==> config.mk <==
export PLATFORM = ihp-sg13g2
export DESIGN_NAME = jk_excite_flat
export DESIGN_NICKNAME = d
export VERILOG_FILES = /design/src/rtl/jk_excite_pkg.sv /design/src/rtl/jk_excite_if.sv /design/src/rtl/jk_excite_fifo.sv /design/src/rtl/jk_excite.sv /design/src/flat_wrapper.sv
export SDC_FILE = /design/constraint.sdc
export NUM_CORES = 1
export LEC_CHECK = 0
export ABC_CLOCK_PERIOD_IN_PS = 1300
export BUFFER_PORTS_ARGS = -buffer_cell sg13g2_buf_2
export CAP_MARGIN = 20
export CORE_ASPECT_RATIO = 0.6
export CORE_MARGIN = 20
export CORE_UTILIZATION = 52
export CTS_CLUSTER_DIAMETER = 60
export DETAILED_ROUTE_END_ITERATION = 6
export GPL_TIMING_DRIVEN = 0
export PLACE_DENSITY = 0.77
export SKIP_LAST_GASP = 1
export SYNTH_ARGS = -nofsm -noshare
export SYNTH_HDL_FRONTEND = slang
export SYNTH_HIERARCHICAL = 1
export SYNTH_SLANG_ARGS = --single-unit
==> constraint.sdc <==
create_clock -name i_clock -period 1.3 [get_ports i_clock]
set_input_delay 0.26 -clock i_clock [delete_from_list [all_inputs] [get_ports i_clock]]
set_output_delay 0.26 -clock i_clock [all_outputs]
set_load 0.02 [all_outputs]
==> src/rtl/jk_excite_pkg.sv <==
// Shared definitions for the JK bank driver: FSM encoding and J/K excitation codes.
// jk_code returns {J,K} for one bit, given the shadow state and the target state.
package jk_excite_pkg;

   localparam logic [2:0] S_IDLE   = 3'd0;
   localparam logic [2:0] S_DRIVE  = 3'd1;
   localparam logic [2:0] S_SETTLE = 3'd2;
   localparam logic [2:0] S_VERIFY = 3'd3;
   localparam logic [2:0] S_ERROR  = 3'd4;

   typedef enum logic [2:0] {
      ST_IDLE   = S_IDLE,
      ST_DRIVE  = S_DRIVE,
      ST_SETTLE = S_SETTLE,
      ST_VERIFY = S_VERIFY,
      ST_ERROR  = S_ERROR
   } state_t;

   localparam logic [1:0] JK_HOLD = 2'b00;
   localparam logic [1:0] JK_SET  = 2'b10;
   localparam logic [1:0] JK_RST  = 2'b01;
   localparam logic [1:0] JK_TOG  = 2'b11;

   function automatic logic [1:0] jk_code(input logic s, input logic t, input logic tog);
      if (s == t)
         return JK_HOLD;
      else if (tog)
         return JK_TOG;
      else if (t)
         return JK_SET;
      else
         return JK_RST;
   endfunction

endpackage

==> src/rtl/jk_excite_if.sv <==
// Control-side handshake plus the J/K/E and feedback connections to the flop bank.
// Signal names are written from the driver's point of view (i_ = into the driver).
interface jk_excite_if #(parameter int WIDTH = 8);
   logic [WIDTH-1:0] i_target;
   logic             i_tvalid;
   logic             o_tready;
   logic [WIDTH-1:0] o_J;
   logic [WIDTH-1:0] o_K;
   logic             o_E;
   logic [WIDTH-1:0] i_Qfb;
   logic             i_clear_err;
   logic             o_busy;
   logic             o_err;

   modport slave (
      input  i_target, i_tvalid, i_Qfb, i_clear_err,
      output o_tready, o_J, o_K, o_E, o_busy, o_err
   );

   modport master (
      output i_target, i_tvalid, i_Qfb, i_clear_err,
      input  o_tready, o_J, o_K, o_E, o_busy, o_err
   );
endinterface

==> src/rtl/jk_excite_fifo.sv <==
// Target word FIFO, DEPTH (power of 2) x WIDTH; full/empty come from a registered count.
// Storage is not reset: an empty count is enough to discard stale entries.
module jk_excite_fifo
   import jk_excite_pkg::*;
#(
   parameter int WIDTH = 8,
   parameter int DEPTH = 4
) (
   input  logic             i_clock,
   input  logic             i_reset,
   input  logic             i_push,
   input  logic             i_pop,
   input  logic [WIDTH-1:0] i_data,
   output logic             o_full,
   output logic             o_empty,
   output logic [WIDTH-1:0] o_head
);
   localparam int AW = $clog2(DEPTH);

   logic [WIDTH-1:0] r_mem [DEPTH];
   logic [AW-1:0]    r_wr_ptr;
   logic [AW-1:0]    r_rd_ptr;
   logic [AW:0]      r_count;
   logic             w_push;
   logic             w_pop;

   assign o_full  = (r_count == (AW+1)'(DEPTH));
   assign o_empty = (r_count == '0);
   assign w_push  = i_push & ~o_full;
   assign w_pop   = i_pop & ~o_empty;
   assign o_head  = r_mem[r_rd_ptr];

   always_ff @(posedge i_clock or negedge i_reset) begin
      if (!i_reset) begin
         r_wr_ptr <= '0;
         r_rd_ptr <= '0;
         r_count  <= '0;
      end else begin
         if (w_push)
            r_wr_ptr <= r_wr_ptr + AW'(1);
         if (w_pop)
            r_rd_ptr <= r_rd_ptr + AW'(1);
         case ({w_push, w_pop})
            2'b10:   r_count <= r_count + 1'b1;
            2'b01:   r_count <= r_count - 1'b1;
            default: r_count <= r_count;
         endcase
      end
   end

   always_ff @(posedge i_clock) begin
      if (w_push)
         r_mem[r_wr_ptr] <= i_data;
   end

endmodule

==> src/rtl/jk_excite.sv <==
// Drives a bank of JK flops toward queued target words and checks their feedback.
// The shadow tracks what the bank should hold; a mismatch parks the FSM until acknowledged.
//   state  | meaning
//   IDLE   | waiting for a queued target
//   DRIVE  | E pulse with registered J/K
//   SETTLE | SETTLE_CYC quiet cycles
//   VERIFY | compare Qfb with shadow
//   ERROR  | stalled until clear_err
module jk_excite
   import jk_excite_pkg::*;
#(
   parameter int WIDTH       = 8,
   parameter int DEPTH       = 4,
   parameter int SETTLE_CYC  = 1,
   parameter int TOGGLE_MODE = 0
) (
   input  logic        i_clock,
   input  logic        i_reset,
   jk_excite_if.slave  bus
);
   localparam int SW = $clog2(SETTLE_CYC + 1);

   state_t           r_state;
   state_t           w_state_nxt;
   logic [WIDTH-1:0] r_shadow;
   logic [WIDTH-1:0] r_target;
   logic [WIDTH-1:0] r_J;
   logic [WIDTH-1:0] r_K;
   logic             r_E;
   logic             r_err;
   logic             r_rdy_en;
   logic [SW-1:0]    r_settle;
   logic [WIDTH-1:0] w_head;
   logic [WIDTH-1:0] w_exc_j;
   logic [WIDTH-1:0] w_exc_k;
   logic             w_full;
   logic             w_empty;
   logic             w_tready;
   logic             w_push;
   logic             w_pop;
   logic             w_mismatch;
   logic             w_clear;

   assign w_tready   = r_rdy_en & ~w_full;
   assign w_push     = bus.i_tvalid & w_tready;
   assign w_mismatch = (bus.i_Qfb != r_shadow);
   assign w_clear    = (r_state == ST_ERROR) & bus.i_clear_err;

   assign bus.o_tready = w_tready;
   assign bus.o_J      = r_J;
   assign bus.o_K      = r_K;
   assign bus.o_E      = r_E;
   assign bus.o_err    = r_err;
   assign bus.o_busy   = (r_state != ST_IDLE) | ~w_empty;

   jk_excite_fifo #(.WIDTH(WIDTH), .DEPTH(DEPTH)) u_fifo (
      .i_clock (i_clock),
      .i_reset (i_reset),
      .i_push  (w_push),
      .i_pop   (w_pop),
      .i_data  (bus.i_target),
      .o_full  (w_full),
      .o_empty (w_empty),
      .o_head  (w_head)
   );

   // Excitation is taken from the FIFO head so J/K/E register on the popping edge.
   for (genvar g = 0; g < WIDTH; g++) begin : g_exc
      logic [1:0] w_code;
      assign w_code     = jk_code(r_shadow[g], w_head[g], TOGGLE_MODE != 0);
      assign w_exc_j[g] = w_code[1];
      assign w_exc_k[g] = w_code[0];
   end

   always_ff @(posedge i_clock or negedge i_reset) begin
      if (!i_reset)
         r_state <= ST_IDLE;
      else
         r_state <= w_state_nxt;
   end

   always_comb begin
      w_state_nxt = r_state;
      w_pop       = 1'b0;
      unique case (r_state)
         ST_IDLE: begin
            if (!w_empty) begin
               w_pop       = 1'b1;
               w_state_nxt = ST_DRIVE;
            end
         end
         ST_DRIVE:  w_state_nxt = ST_SETTLE;
         ST_SETTLE: if (r_settle == '0) w_state_nxt = ST_VERIFY;
         ST_VERIFY: w_state_nxt = w_mismatch ? ST_ERROR : ST_IDLE;
         ST_ERROR:  if (bus.i_clear_err) w_state_nxt = ST_IDLE;
         default:   w_state_nxt = ST_IDLE;
      endcase
   end

   always_ff @(posedge i_clock or negedge i_reset) begin
      if (!i_reset) begin
         r_shadow <= '0;
         r_target <= '0;
         r_J      <= '0;
         r_K      <= '0;
         r_E      <= 1'b0;
         r_err    <= 1'b0;
         r_rdy_en <= 1'b0;
         r_settle <= '0;
      end else begin
         r_rdy_en <= 1'b1;
         r_E      <= w_pop;
         r_J      <= w_pop ? w_exc_j : '0;
         r_K      <= w_pop ? w_exc_k : '0;
         if (w_pop)
            r_target <= w_head;

         if (r_state == ST_DRIVE)
            r_shadow <= r_target;
         else if (w_clear)
            r_shadow <= bus.i_Qfb;

         if (r_state == ST_DRIVE)
            r_settle <= SW'(SETTLE_CYC - 1);
         else if ((r_state == ST_SETTLE) && (r_settle != '0))
            r_settle <= r_settle - 1'b1;

         if ((r_state == ST_VERIFY) && w_mismatch)
            r_err <= 1'b1;
         else if (w_clear)
            r_err <= 1'b0;
      end
   end

endmodule
==> src/flat_wrapper.sv <==
// flat-port wrapper written by rule: the top's interface ports become plain ports
module jk_excite_flat import jk_excite_pkg::*;
#(
   parameter int WIDTH       = 8,
   parameter int DEPTH       = 4,
   parameter int SETTLE_CYC  = 1,
   parameter int TOGGLE_MODE = 0
)
  (i_clock, i_reset, bus_i_target, bus_i_tvalid, bus_i_Qfb, bus_i_clear_err, bus_o_tready, bus_o_J, bus_o_K, bus_o_E, bus_o_busy, bus_o_err);
  jk_excite_if #(.WIDTH(WIDTH)) bus_i ();
  input  logic i_clock;
  input  logic i_reset;
  input wire logic [$bits(bus_i.i_target)-1:0] bus_i_target;
  input wire logic [$bits(bus_i.i_tvalid)-1:0] bus_i_tvalid;
  input wire logic [$bits(bus_i.i_Qfb)-1:0] bus_i_Qfb;
  input wire logic [$bits(bus_i.i_clear_err)-1:0] bus_i_clear_err;
  output wire logic [$bits(bus_i.o_tready)-1:0] bus_o_tready;
  output wire logic [$bits(bus_i.o_J)-1:0] bus_o_J;
  output wire logic [$bits(bus_i.o_K)-1:0] bus_o_K;
  output wire logic [$bits(bus_i.o_E)-1:0] bus_o_E;
  output wire logic [$bits(bus_i.o_busy)-1:0] bus_o_busy;
  output wire logic [$bits(bus_i.o_err)-1:0] bus_o_err;
  assign bus_i.i_target = bus_i_target;
  assign bus_i.i_tvalid = bus_i_tvalid;
  assign bus_i.i_Qfb = bus_i_Qfb;
  assign bus_i.i_clear_err = bus_i_clear_err;
  assign bus_o_tready = bus_i.o_tready;
  assign bus_o_J = bus_i.o_J;
  assign bus_o_K = bus_i.o_K;
  assign bus_o_E = bus_i.o_E;
  assign bus_o_busy = bus_i.o_busy;
  assign bus_o_err = bus_i.o_err;
  jk_excite #(.WIDTH(WIDTH), .DEPTH(DEPTH), .SETTLE_CYC(SETTLE_CYC), .TOGGLE_MODE(TOGGLE_MODE)) u_core (.i_clock(i_clock), .i_reset(i_reset), .bus(bus_i));
endmodule
## Word level (Yosys, flattened, before mapping)

Memories as Yosys holds them, arrays and structs flattened.
Index checks and enable logic that the tools add are counted.

| storage, ports and cells | value |
|---|---|
| register bits | 46 |
| memory bits (writable) | 32 |
| bits of input ports | 20 |
| output and inout port bits | 20 |
| memories kept | 1 |

| cells by class | value |
|---|---|
| add/subtract/negate cells | 5 |
| equal/unequal tests | 19 |
| muxes and demuxes | 34 |
| bitwise gates (word level) | 8 |
| reduce and logical (&&, ||, !) cells | 10 |

Memories:

| memory | depth | bits a word | rd ports | clocked after memory_dff | wr ports | line | source |
|---|---|---|---|---|---|---|---|
| u_core.u_fifo.r_mem | 4 | 8 | 1 | 0 | 1 | jk_excite_fifo.sv:20 | `logic [WIDTH-1:0] r_mem [DEPTH];` |

Operator list:

| cell | count |
|---|---|
| $mux W2 | 16 |
| $mux W8 | 4 |
| $pmux W3 S5 | 1 |
| $mux W3 | 4 |
| $eq A1 B1 Y1 | 8 |
| $mux W1 | 8 |
| $ne A8 B8 Y1 | 1 |
| $reduce_bool A2 Y1 | 4 |
| $eq A3 B2 Y1 const B | 2 |
| $eq A3 B3 Y1 const B | 2 |
| $logic_not A3 Y1 | 2 |
| $ne A2 B2 Y1 const B | 3 |
| $pmux W3 S2 | 1 |
| $and A1 B1 Y1 | 5 |
| $add A2 B1 Y2 const B | 2 |
| $add A3 B1 Y3 const B | 1 |
| $eq A3 B1 Y1 const B | 1 |
| $reduce_and A3 Y1 | 1 |
| $reduce_bool A3 Y1 | 1 |
| $sub A3 B1 Y3 const B | 1 |
| $eq A2 B1 Y1 const B | 1 |
| $eq A2 B2 Y1 const B | 1 |
| $logic_and A1 B1 Y1 | 2 |
| $not A1 Y1 | 2 |
| 2 further kinds | 2 |

## Depth between registers and ports, before layout

Gate-level depths: netlist (run 1).

| logic depth | value |
|---|---|
| depth after elaboration | 7 |
| gate-level depth with buffers | 12 |

## Cells and area by module

The synthesis (run 1) kept the hierarchy.

Modules (own cells, without submodules):

| module | instances | cells an instance | area an instance (µm²) |
|---|---|---|---|
| jk_excite_fifo | 1 | 128 | 3383.9 |
| jk_excite | 1 | 134 | 3048.2 |

## Worst setup path after synthesis (run 1)

OpenSTA, ideal clock, no wires.

| timing path | value |
|---|---|
| kind | reg2reg |
| from | register u_core.u_fifo.r_count[0] |
| to | memory u_core.u_fifo.r_mem[1][0] |
| arrival | 1.309 ns |
| required time | 1.178 ns |
| path slack | -0.130 ns |
| cell stages (with the launch flop) | 13 |
| path buffers | 3 |
| period minus slack after synthesis | 1.430 ns |
| cells stage by stage | dfrbpq_1 > buf_16 > nor2_2 > nand2_2 > inv_1 > nor2b_1 > and2_1 > buf_8 > nand2_1 > a21oi_2 > nor2b_2 > buf_8 > mux2_1 |

| on the way | value |
|---|---|
| word-level cells in the longest chain between the ends | 7 |

Ends and longest elaborated chain:

| item | line | source |
|---|---|---|
| start, declared | jk_excite_fifo.sv:23 | `logic [AW:0] r_count;` |
| start signal, assigned | jk_excite_fifo.sv:44 | `2'b10: r_count <= r_count + 1'b1;` |
| start signal, assigned | jk_excite_fifo.sv:45 | `2'b01: r_count <= r_count - 1'b1;` |
| start signal, assigned | jk_excite_fifo.sv:46 | `default: r_count <= r_count;` |
| $eq A3 B3 Y1 | jk_excite_fifo.sv:27 | `assign o_full = (r_count == (AW+1)'(DEPTH));` |
| net u_core.w_full | jk_excite.sv:36 | `logic w_full;` |
| $not A1 Y1 | jk_excite.sv:44 | `assign w_tready = r_rdy_en & ~w_full;` |
| $and A1 B1 Y1 | jk_excite.sv:44 |  |
| net bus_o_tready | flat_wrapper.sv:17 | `output wire logic [$bits(bus_i.o_tready)-1:0] bus_o_tready;` |
| $and A1 B1 Y1 | jk_excite.sv:45 | `assign w_push = bus.i_tvalid & w_tready;` |
| net u_core.w_push | jk_excite.sv:39 | `logic w_push;` |
| $and A1 B1 Y1 | jk_excite_fifo.sv:29 | `assign w_push = i_push & ~o_full;` |
| $mux W1 | jk_excite_fifo.sv:52 | `if (w_push)` |
| $mux W1 (implied by the code) | jk_excite_fifo.sv:53 | `r_mem[r_wr_ptr] <= i_data;` |
| end, declared | jk_excite_fifo.sv:20 |  |

The timed path passes the listed nets, and every way through them passes these cells.

## Final worst setup path (run 1)

| timing path | value |
|---|---|
| from | register u_core.r_state[1] |
| to | register u_core.u_fifo.r_count[0] |

| on the way | value |
|---|---|
| word-level cells in the longest chain between the ends | 5 |
| elaborated cells on any way between the ends | 7 |
| classes of those cells | 2 x eq/ne; 2 x mux; 1 x bitwise; 2 x reduce/logical |

Ends and longest elaborated chain:

| item | line | source |
|---|---|---|
| start, declared | jk_excite.sv:23 | `state_t r_state;` |
| start signal, assigned | jk_excite.sv:79 | `r_state <= w_state_nxt;` |
| $logic_not A3 Y1 * | jk_excite.sv:85 | `unique case (r_state)` |
| $mux W1 * | jk_excite.sv:85 |  |
| net u_core.w_pop | jk_excite.sv:40 | `logic w_pop;` |
| $and A1 B1 Y1 * | jk_excite_fifo.sv:30 | `assign w_pop = i_pop & ~o_empty;` |
| $eq A2 B1 Y1 / $eq A2 B2 Y1 (equally long branches) | jk_excite_fifo.sv:43 | `case ({w_push, w_pop})` |
| $pmux W3 S2 / $reduce_bool A2 Y1 (equally long branches) | - |  |

The timed path passes the listed nets; every way through them passes the cells marked *.
A chain may end at the register's enable or synchronous reset.

==> results of run 1 <==
power by group:
part	total, mW	switching (mW)	internal [mW]
sequential	5.10	0.423	4.68
combinational	2.97	1.28	1.70
clock	2.75	0.799	1.96
total	10.8	2.50	8.33
how the worst max path moves through the flow:
| stage | start | endpoint | slack (ps) | cells after the start |
|---|---|---|---|---|
| 2_1_floorplan | u_core/u_fifo/r_count[0]$_DFFE_PN0P_ | u_core/u_fifo/r_mem[1][0]$_DFFE_PP_ | 4 | 12 |
| 3_3_place_gp | u_core/u_fifo/r_count[0]$_DFFE_PN0P_ | u_core/u_fifo/r_count[2]$_DFFE_PN0P_ | -120 | 9 |
| 3_5_place_dp | u_core/u_fifo/r_count[0]$_DFFE_PN0P_ | u_core/u_fifo/r_count[2]$_DFFE_PN0P_ | -520 | 11 |
| 4_1_cts | u_core/u_fifo/r_count[0]$_DFFE_PN0P_ | bus_o_busy | -20 | 5 |
| 5_1_grt | u_core/u_fifo/r_count[1]$_DFFE_PN0P_ | bus_o_busy | -9 | 4 |
| 6_report | u_core/r_state[1]$_DFFE_PN0P_ | u_core/u_fifo/r_count[0]$_DFFE_PN0P_ | 40 | 11 |
Yosys cell counts (all sizes together):
library cell	count	area, um^2
nor3	12	109
a21oi	6	59.9
a21o	2	25.4
xnor2	4	58.1
inv	13	76.2
nor2	6	50.8
dfrbpq	78	3820
nor4	4	43.5
xor2	10	145
and4	2	30.8
tiehi	2	14.5
nand2b	1	9.07
and3	8	102
nor2b	8	87.1
and2	3	27.2
mux4	8	305
or2	1	9.07
buf	14	290
nand3	2	18.1
or4	1	14.5
nand2	15	112
nand3b	2	25.4
o21ai	10	90.7
mux2	50	907
state kept, by name (all words and copies together), names as in the netlist:
name,count
u_core/bus.o_K,8
u_core/r_target,8
u_core/bus.o_err,1
u_core/bus.o_J,8
u_core/u_fifo/r_wr_ptr,2
u_core/u_fifo/r_mem,32
u_core/r_rdy_en,1
u_core/r_settle,1
u_core/u_fifo/r_count,3
u_core/bus.o_E,1
u_core/r_shadow,8
u_core/u_fifo/r_rd_ptr,2
u_core/r_state,3
cells by family (layout without fill, tap and decap cells):
kind of cell | count (synthesis) | after routing | synth area share
compound gates | 18 | 18 | 0.0274
xor+xnor | 14 | 14 | 0.0316
buf+inv | 27 | 138 | 0.0570
flops | 78 | 78 | 0.594
mux | 58 | 58 | 0.188
other cells | 2 | 33 | 0.00226
simple gates | 65 | 65 | 0.0993
area by class of cell:
class,instances,area [um^2]
Timing Repair Buffer,81,735
Sequential cell,78,3830
Tie cell,33,240
Clock buffer,30,844
Multi-Input combinational cell,155,2290
Inverter,13,87.1
Clock inverter,2,10.9
Buffer,12,278
Fill cell,517,3580
worst register-to-register path: cells and delay by family (launching register included):
| family | cells | stage delay [ps] |
|---|---|---|
| simple gates | 3 | 350 |
| buf+inv | 6 | 430 |
| compound gates | 2 | 170 |
| flops | 1 | 190 |
per-layer routing:
| layer | wire length (um) | GRT usage | share of wire |
|---|---|---|---|
| Metal2 | 5750 | 0.162 | 0.52 |
| Metal3 | 5080 | 0.114 | 0.46 |
| Metal4 | 146 | 0 | 0.013 |
| Metal5 | 0 | 0 | 0 |
stage by stage:
stage | worst slack (ps) | power (mW) | hold WS, ps | util
finish | 40.7 | 10.8 | 184 | 0.699
global route | -8.80 | 11.3 | 167 | 0.699
CTS | -20.2 | 10.7 | 164 | 0.690
detailed placement | -522 | 7.75 | 275 | 0.601
global placement | -124 | 7.57 | 267 | 0.590
floorplan | 4.38 | 7.01 | 256 | -
timing repair:
item | in CTS | in global routing
resized for setup | 26 | 16
hold buffers | 0 | 0
pin swaps | 6 | 9
endpoints found under the setup margin | 62 | 57
setup buffers | 18 | 12
==> key figures, run 1 <==
Logic synthesis
  • Yosys warnings: 5
  • FF+latch count, synth: 78
  • Distinct cell type count after synthesis: 34
  • Cell Area, Synth: approximately 0.0064 mm^2
  • Post-Synthesis Cells: 262
  • Syn_area_per_cell: 24.5 um^2
  • Register area share after synthesis: 0.594

STA
  • Final hold violations: 0
  • RSZ-0062 raised after global routing: true
  • Clock skew: 6.29 ps
  • Setup violators final: 0
  • Final period util: 0.969
  • Max Clk Rate: 794 MHz
  • Least-Margin Pin Slew: between 200 and 300 ps
  • Max-fanout violation count: 1
  • Total negative slack: 0 ps
  • Min Tclk post-route: 1260 ps
  • Worst rel slew slack: 0.893
  • Final Max Slew Viols: 0

Flow run
  • Max-cap violations: 0

Placed design
  • Area of placed instances: ~0.0071 mm^2
  • IO Port Bufs: 39
  • DP HPWL: 7870 um
  • RD Place Congestion: around 0.50
  • DP Cell Count: about 350

Die
  • N_taps: 0
  • DIE WIDTH: 184 um
  • Site Rows: 22
  • Starting Density: 0.541
  • DIE AREA: 0.0232 mm^2
  • # IOs: 40
  • CORE AREA: 0.0119 mm^2
  • Die H: 126 um

Clock network
  • CTS H-tree lvls: 4
  • CTS sink count: 78
  • Maximum root-to-sink buffer count: 2
  • Clock Root Buffer: buf_8
  • Reg clk slew, reported paths: 30 ps
  • TritonCTS clock tree: done
  • Clock latency on the worst-skew pair: 290 ps
  • CTS Buf Count: 17

Setup path
  • Worst endpoint data arrival time: 1430 ps
  • R2R depth: 11
  • Crit. End Element: register
  • Crit-path leading delay family: buffers and inverters
  • R2r startpoint: u_core/r_state[1]$_DFFE_PN0P_
  • Critical Path RT: between 1000 and 1500 ps
  • Slowest stage delay, CP: about 210 ps
  • Crit path top cell by count: buf_16
  • CP bufs+invs: 6
  • Critical path's slowest cell: or4_1
  • CP Class: register to register
  • Worst-path maximum fanout: 8
  • Critical path launch point type: register
  • R2R setup slack: 40 ps
  • CP Cell Sequence: buf_16, buf_8, or4_1, buf_8, inv_8, buf_16, buf_16, nand3_1, o21ai_1, nor3_2, a21o_1
  • R2R Path End: u_core/u_fifo/r_count[0]$_DFFE_PN0P_

Global routing
  • Total GRT Usage: 0.0674
  • Vias in the first global route: 2487
  • First-pass GRT wire length: 16900 um
  • Largest net degree at the start of global routing: 17
  • Initial antenna violation count: 0
  • GRT overflow: 0

Hold path
  • Hold Path Stages: 2
  • Hold path startpoint: bus_i_target[1]
  • Hold path endpoint: u_core/u_fifo/r_mem[1][1]$_DFFE_PP_
  • Worst hold path class: primary input to register

Layout
  • Finished Cell Area: 0.00831 mm^2
  • Ant diodes: 0
  • Commonest non-fill, non-tap cell in the layout: dfrbpq_1
  • Layout Nets: 411
  • Non-filler cells, final: 404
  • Area Overhead vs Synth: 29.2%
  • Layout cell share with drive strength beyond 1: 0.257
  • Most frequent cells in the layout: 74 x dfrbpq_1, 50 x mux2_1, 48 x buf_1

Routing
  • Final WL: 11000 um
  • Routed WL per cell: 27.2 um
  • Antenna-violating nets left: 0
  • Vias per inst: 5.63
  • Vias: about 2.3k
  • 1st-iter DRT viols: 122
  • DRT Pass-1 Iters: 4
  • DR DRC count: 0

Status
  • Failing checks: fanout limit
  • Status: finished with violations

Power
  • Maximum VDD drop: 11.3 mV
  • Pwr dens: 1300 mW/mm^2
  • Static Leakage: 295 nW
Power figures use the tool's default switching activity.
==> run 2: changes to the inputs <==
- ABC_CLOCK_PERIOD_IN_PS: 1300 -> 1200
- CORE_MARGIN: 20 -> 22
- CORE_UTILIZATION: 52 -> 58
- PLACE_DENSITY: 0.77 -> 0.82
- SETUP_SLACK_MARGIN: default -> 0.5
- clock period: 1.3 -> 1.2 ns (I/O delays scaled with it)
==> run 2 against run 1 <==
Net effect: the run ends with fanout limit, setup timing unresolved; sequential power up 11%; routed wire length up 40%; power is 19% higher; highest routed layer is now Metal5; critical path depth is 3 higher; count of clock-buffer cells in the layout decreased by 1; final area up 12%; utilization is 16 points higher; via count up 19%; largest cell class unchanged; worst setup slack lost 250 ps.
==> key figures, run 2 (same netlist as run 1, synthesis figures left out) <==
STA
  • Max Clk Rate: 712 MHz (-10%)
  • Final hold violations: 0 (unchanged)
  • Setup violators final: 46 (+46)
  • Final period util: 1.17 (+0.202)
  • Max-fanout violation count: 1 (unchanged)
  • RSZ-0062 raised after global routing: true
  • Worst rel slew slack: 0.900 (+0.00724)
  • Final WS setup: -204 ps (-245 ps)
  • Clock skew: 8.37 ps (+2.08 ps)
  • Final Max Slew Viols: 0 (unchanged)
  • Least-Margin Pin Slew: 250 ps (-18.1 ps)
  • Min Tclk post-route: 1400 ps (+145 ps)

Die
  • # IOs: 40 (unchanged)
  • Die H: 126 um (-0.46%)
  • DIE AREA: 0.0226 mm^2 (-2.4%)
  • Site Rows: 21 (-4.5%)
  • Starting Density: 0.597 (+0.0558)
  • CORE AREA: 0.0108 mm^2 (-9.3%)
  • DIE WIDTH: 180 um (-2.0%)
  • N_taps: 0 (unchanged)

Power
  • Static Leakage: 211 nW (-28%)
  • Maximum VDD drop: 8.60 mV (-24%)
  • Total Power: 12.9 mW (+19%)
  • Pwr dens: 1380 mW/mm^2 (+6.0%)

Layout
  • Most frequent cells in the layout: 52 x dfrbpq_1, 50 x mux2_1, 49 x buf_1
  • Finished Cell Area: 0.00930 mm^2 (+12%)
  • Layout Nets: 439 (+6.8%)
  • Largest register by flop count: u_core/u_fifo/r_mem
  • Non-filler cells, final: 431 (+6.7%)
  • Commonest non-fill, non-tap cell in the layout: dfrbpq_1
  • Multi-input gate area: 0.00240 mm^2 (+4.6%)
  • Max reg flops: 32 (unchanged)
  • Layout cell share with drive strength beyond 1: 0.390 (+0.132)
  • Area Overhead vs Synth: 44.7%
  • Reg area: 0.00387 mm^2 (+1.0%)
  • Ant diodes: 0 (unchanged)
  • Fillers: 259 (-50%)

Setup path
  • R2R Path End: u_core/u_fifo/r_mem[1][2]$_DFFE_PP_
  • Critical path launch point type: register
  • R2R setup slack: -200 ps (-250 ps)
  • CP Cell Sequence: buf_16, buf_16, nor2_2, nand2_2, inv_2, nor2b_2, and2_1, buf_8, buf_16, nand2_2, a21oi_2, nor2b_2, buf_8, mux2_1
  • Critical Path RT: 1410 ps (-70 ps)
  • R2r startpoint: u_core/u_fifo/r_count[0]$_DFFE_PN0P_
  • Critical Path Start: u_core/u_fifo/r_count[0]$_DFFE_PN0P_
  • Setup crit end: u_core/u_fifo/r_mem[1][2]$_DFFE_PP_
  • R2R depth: 14 (+3)
  • Worst-path maximum fanout: 8 (unchanged)
  • Critical path's slowest cell: dfrbpq_2
  • CP Class: register to register
  • Crit path top cell by count: buf_16
  • Slowest stage delay, CP: 200 ps (about the same)
  • Worst endpoint data arrival time: 1620 ps (+190 ps)
  • Crit. End Element: register

Global routing
  • Vias in the first global route: 2704 (+8.7%)
  • Initial antenna violation count: 0 (unchanged)
  • Total GRT Usage: 0.0794 (+0.0120)
  • First-pass GRT wire length: 19400 um (+15%)
  • GRT overflow: 0 (unchanged)
  • Largest net degree at the start of global routing: 17 (unchanged)

Clock network
  • Maximum root-to-sink buffer count: 2 (unchanged)
  • CTS H-tree lvls: 4 (unchanged)
  • TritonCTS clock tree: done
  • CTS Buf Count: 17 (unchanged)
  • Clock Root Buffer: buf_4
  • Reg clk slew, reported paths: 30 ps (about the same)
  • Clock latency on the worst-skew pair: 340 ps (+50 ps)
  • # hold bufs at CTS: 0 (unchanged)
  • CTS sink count: 78 (unchanged)

Placed design
  • RD Place Congestion: 0.471 (-6.5%)
  • DP HPWL: 8040 um (+2.1%)
  • Pre-CTS WS: -455 ps (+67.1 ps)
  • DP Cell Count: 347 (-0.57%)
  • Area of placed instances: 0.00736 mm^2 (+3.0%)
  • IO Port Bufs: 39 (unchanged)

Routing
  • 1st-iter DRT viols: 260 (+110%)
  • Routed WL per cell: 35.6 um (+31%)
  • Final WL: 15300 um (+40%)
  • DRT Pass-1 Iters: 4 (unchanged)
  • DR DRC count: 0 (unchanged)
  • Vias: 2708 (+19%)
  • Antenna-violating nets left: 0 (unchanged)
  • Vias per inst: 6.28 (+12%)

Hold path
  • Worst hold path class: primary input to register

Status
  • Status: finished with violations
  • Failing checks: fanout limit, setup timing

Flow run
  • Max-cap violations: 0 (unchanged)
run 2: layout make-up:
cell class / count / share of cell area
Buffer: 14 / 0.0445
Clock buffer: 29 / 0.0515
Clock inverter: 2 / 0.00117
Inverter: 13 / 0.0107
Multi-Input combinational cell: 155 / 0.257
Sequential cell: 78 / 0.416
Tie cell: 33 / 0.0257
Timing Repair Buffer: 107 / 0.193
run 2: metrics by stage:
stage | TNS [ps] | util | hold slack (ps)
finish | -5770 | 0.863 | 118
global route | -9450 | 0.863 | 91.5
CTS | -4890 | 0.818 | 103
detailed placement | -16720 | 0.683 | 267
global placement | -989 | 0.673 | 267
floorplan | -1220 | - | 256
run 2: worst min-delay path by stage:
stage	startpoint	endpoint	cells after the start
after floorplan	u_core/r_settle$_DFFE_PN0P_	u_core/r_settle$_DFFE_PN0P_	1
after global placement	u_core/r_settle$_DFFE_PN0P_	u_core/r_settle$_DFFE_PN0P_	1
after detailed placement	u_core/r_settle$_DFFE_PN0P_	u_core/r_settle$_DFFE_PN0P_	1
after CTS	bus_i_target[4]	u_core/u_fifo/r_mem[3][4]$_DFFE_PP_	2
after global routing	bus_i_target[4]	u_core/u_fifo/r_mem[3][4]$_DFFE_PP_	2
final	bus_i_target[4]	u_core/u_fifo/r_mem[3][4]$_DFFE_PP_	2
run 2: power breakdown:
group          switching, mW  internal [mW]  total, mW
registers              0.562           5.11       5.68
clock network          0.760           1.12       1.88
logic                   2.07           3.22       5.30
total                   3.40           9.46       12.9
run 2: layer usage:
metal	vias to the layer above	wire (um)	GRT usage
Metal5	-	9	0
Metal4	2	924	0
Metal1	1274	-	-
Metal2	1288	8200	0.204
Metal3	144	6210	0.122
run 2: timing repair:
item / 4_1_cts / 5_1_grt
pin swaps: 9 / 12
setup buffers: 34 / 19
resized for setup: 82 / 39
endpoints found under the setup margin: 105 / 97
cloned: 0 / 0
run 2: worst max-delay path, delay by kind of cell (launching register included):
kind,cells,cell delay [ps]
simple gates,6,400
buf+inv,6,420
compound gates,1,80
flops,1,200
mux,1,170
==> run 3: changes to the inputs <==
- BUFFER_PORTS_ARGS: -buffer_cell sg13g2_buf_2 -> default
- CORE_UTILIZATION: 58 -> 60
- DONT_BUFFER_PORTS: default -> 1
- PLACE_DENSITY: 0.82 -> 0.8
==> run 3 against run 2 <==
Net effect: via count shrank 15%; clock skew decreased by 3.9 ps; clock power shrank 4%; the flow still finishes with violations (fanout limit, setup timing); routed wire length fell by 27%; sequential power barely moved; non-clock buffer count decreased by 44; flip-flop and latch count did not move; fmax fell by 9.0%; die area is 2.3% lower; critical path depth increased by 1; highest routed layer is now Metal4; power shrank 10%; register-to-register slack got worse by 140 ps.
==> key figures, run 3 (same netlist as run 1, synthesis figures left out) <==
Clock network
  • # hold bufs at CTS: 0 (unchanged)
  • CTS sink count: 78 (unchanged)
  • Clock latency on the worst-skew pair: 330 ps (about the same)
  • CTS Buf Count: 17 (unchanged)
  • Maximum root-to-sink buffer count: 2 (unchanged)
  • CTS H-tree lvls: 4 (unchanged)
  • Clock Root Buffer: buf_4
  • Reg clk slew, reported paths: 30 ps (about the same)
  • TritonCTS clock tree: done

Placed design
  • IO Port Bufs: 0 (-100%)
  • DP HPWL: 6940 um (-14%)
  • Area of placed instances: 0.00696 mm^2 (-5.5%)
  • DP Cell Count: 301 (-13%)
  • RD Place Congestion: 0.493 (+4.5%)

Routing
  • DRT Pass-1 Iters: 4 (unchanged)
  • Final WL: 11200 um (-27%)
  • DR DRC count: 0 (unchanged)
  • Vias: 2314 (-15%)
  • Antenna-violating nets left: 0 (unchanged)
  • Routed WL per cell: 29.0 um (-19%)
  • 1st-iter DRT viols: 192 (-26%)
  • Vias per inst: 5.96 (-5.1%)

Layout
  • Max reg flops: 32 (unchanged)
  • Finished Cell Area: 0.00843 mm^2 (-9.4%)
  • Layout Nets: 395 (-10%)
  • Layout cell share with drive strength beyond 1: 0.332 (-0.0573)
  • Ant diodes: 0 (unchanged)
  • Non-filler cells, final: 388 (-10%)
  • Commonest non-fill, non-tap cell in the layout: mux2_1
  • Most frequent cells in the layout: 50 x mux2_1, 48 x buf_1, 47 x dfrbpq_1
  • Largest register by flop count: u_core/u_fifo/r_mem
  • Area Overhead vs Synth: 31.1%

Power
  • Pwr dens: 1370 mW/mm^2 (-1.1%)
  • Total Power: 11.5 mW (-10%)
  • Static Leakage: 226 nW (+6.9%)
  • Maximum VDD drop: 11.0 mV (+28%)

Die
  • DIE AREA: 0.0221 mm^2 (-2.3%)
  • N_taps: 0 (unchanged)
  • # IOs: 40 (unchanged)
  • Die H: 124 um (-1.1%)
  • Site Rows: 21 (unchanged)
  • DIE WIDTH: 178 um (-1.3%)
  • CORE AREA: 0.0106 mm^2 (-1.8%)
  • Starting Density: 0.607 (+0.0107)

Status
  • Status: finished with violations
  • Failing checks: fanout limit, setup timing

STA
  • Worst rel slew slack: 0.896 (-0.00444)
  • RSZ-0062 raised after global routing: true
  • Final period util: 1.29 (+0.116)
  • Setup violators final: 56 (+22%)
  • Max Clk Rate: 648 MHz (-9.0%)
  • Min Tclk post-route: 1540 ps (+140 ps)
  • Final hold violations: 0 (unchanged)
  • Total negative slack: -14320 ps (-8550 ps)
  • Max-fanout violation count: 1 (unchanged)
  • Least-Margin Pin Slew: 261 ps (+11.1 ps)
  • Clock skew: 4.43 ps (-3.94 ps)
  • Final WS setup: -344 ps (-140 ps)
  • Final Max Slew Viols: 0 (unchanged)

Setup path
  • Critical Path RT: 1410 ps (about the same)
  • R2R setup slack: -340 ps (-140 ps)
  • Critical path launch point type: register
  • Worst endpoint data arrival time: 1750 ps (+130 ps)
  • Crit. End Element: register
  • CP Class: register to register
  • Worst-path maximum fanout: 8 (unchanged)

Global routing
  • Initial antenna violation count: 0 (unchanged)
  • Largest net degree at the start of global routing: 47 (+30)
  • First-pass GRT wire length: 15900 um (-18%)
  • Total GRT Usage: 0.0662 (-0.0132)
  • Vias in the first global route: 2356 (-13%)
  • GRT overflow: 0 (unchanged)

Flow run
  • Max-cap violations: 0 (unchanged)

Hold path
  • Worst hold path class: primary input to asynchronous set/reset pin
==> run 3: cell types whose count changed in the layout (fill, tap and decap cells not counted), sizes merged <==
cell	delta
buf	-43
==> run 3: routing by layer <==
layer	GRT usage	up-vias	wire length [um]
Metal5	0	-	0
Metal4	0.00288	0	459
Metal3	0.112	63	4910
Metal2	0.155	1056	5880
Metal1	-	1195	-
==> run 3: per-stage QoR <==
step / setup slack, ps / utilization / hold slack (ps)
global route: -378 / 0.796 / -1.00
detailed placement: -551 / 0.657 / 267
floorplan: -84.8 / - / 256
global placement: -170 / 0.651 / 266
CTS: -275 / 0.760 / 17.9
finish: -344 / 0.796 / 10.0
==> run 3: layout make-up <==
cell class / count / area [um^2]
buffer: 14 / 414
fill: 335 / 2160
sequential: 78 / 3880
clock inverter: 2 / 10.9
multi-input combinational: 155 / 2380
tie: 33 / 240
clock buffer: 30 / 486
timing repair buffer: 63 / 931
inverter: 13 / 98.0
==> run 3: worst paths after layout <==
path	endpoint	depth (start not counted)	start
worst min register to register	u_core/bus.o_J[5]$_DFF_PN0_	1	u_core/r_shadow[5]$_DFFE_PN0P_
min in group i_clock	u_core/u_fifo/r_mem[3][5]$_DFFE_PP_	1	bus_i_target[5]
max in group asynchronous	u_core/u_fifo/r_rd_ptr[0]$_DFFE_PN0P_	0	i_reset
worst max-delay path	u_core/u_fifo/r_mem[0][1]$_DFFE_PP_	15	u_core/u_fifo/r_count[0]$_DFFE_PN0P_
worst max register to register	u_core/u_fifo/r_mem[0][1]$_DFFE_PP_	15	u_core/u_fifo/r_count[0]$_DFFE_PN0P_
worst min-delay path	u_core/r_settle$_DFFE_PN0P_	0	i_reset
==> run 3: worst max-delay path, stage by stage, from the launching register on <==
cell,delay (ps)
dfrbpq_2,200
buf_16,80
buf_16,70
nor2_2,70
nand2_2,80
buf_2,100
buf_2,70
buf_1,70
buf_2,80
buf_8,70
buf_8,70
buf_8,70
buf_16,70
nand3_1,60
buf_8,110
mux2_1,160
==> run 3: repair_timing <==
action / in CTS / in global routing
setup buffers: 44 / 11
endpoints found under the setup margin: 97 / 96
gates resized for setup: 57 / 38
pin swaps: 7 / 12
==> run 3: power breakdown <==
part           switching (mW)  internal (mW)  total [mW]
sequential              0.549           5.13        5.67
clock                   0.683           1.13        1.81
combinational            1.51           2.52        4.03
total                    2.75           8.77        11.5
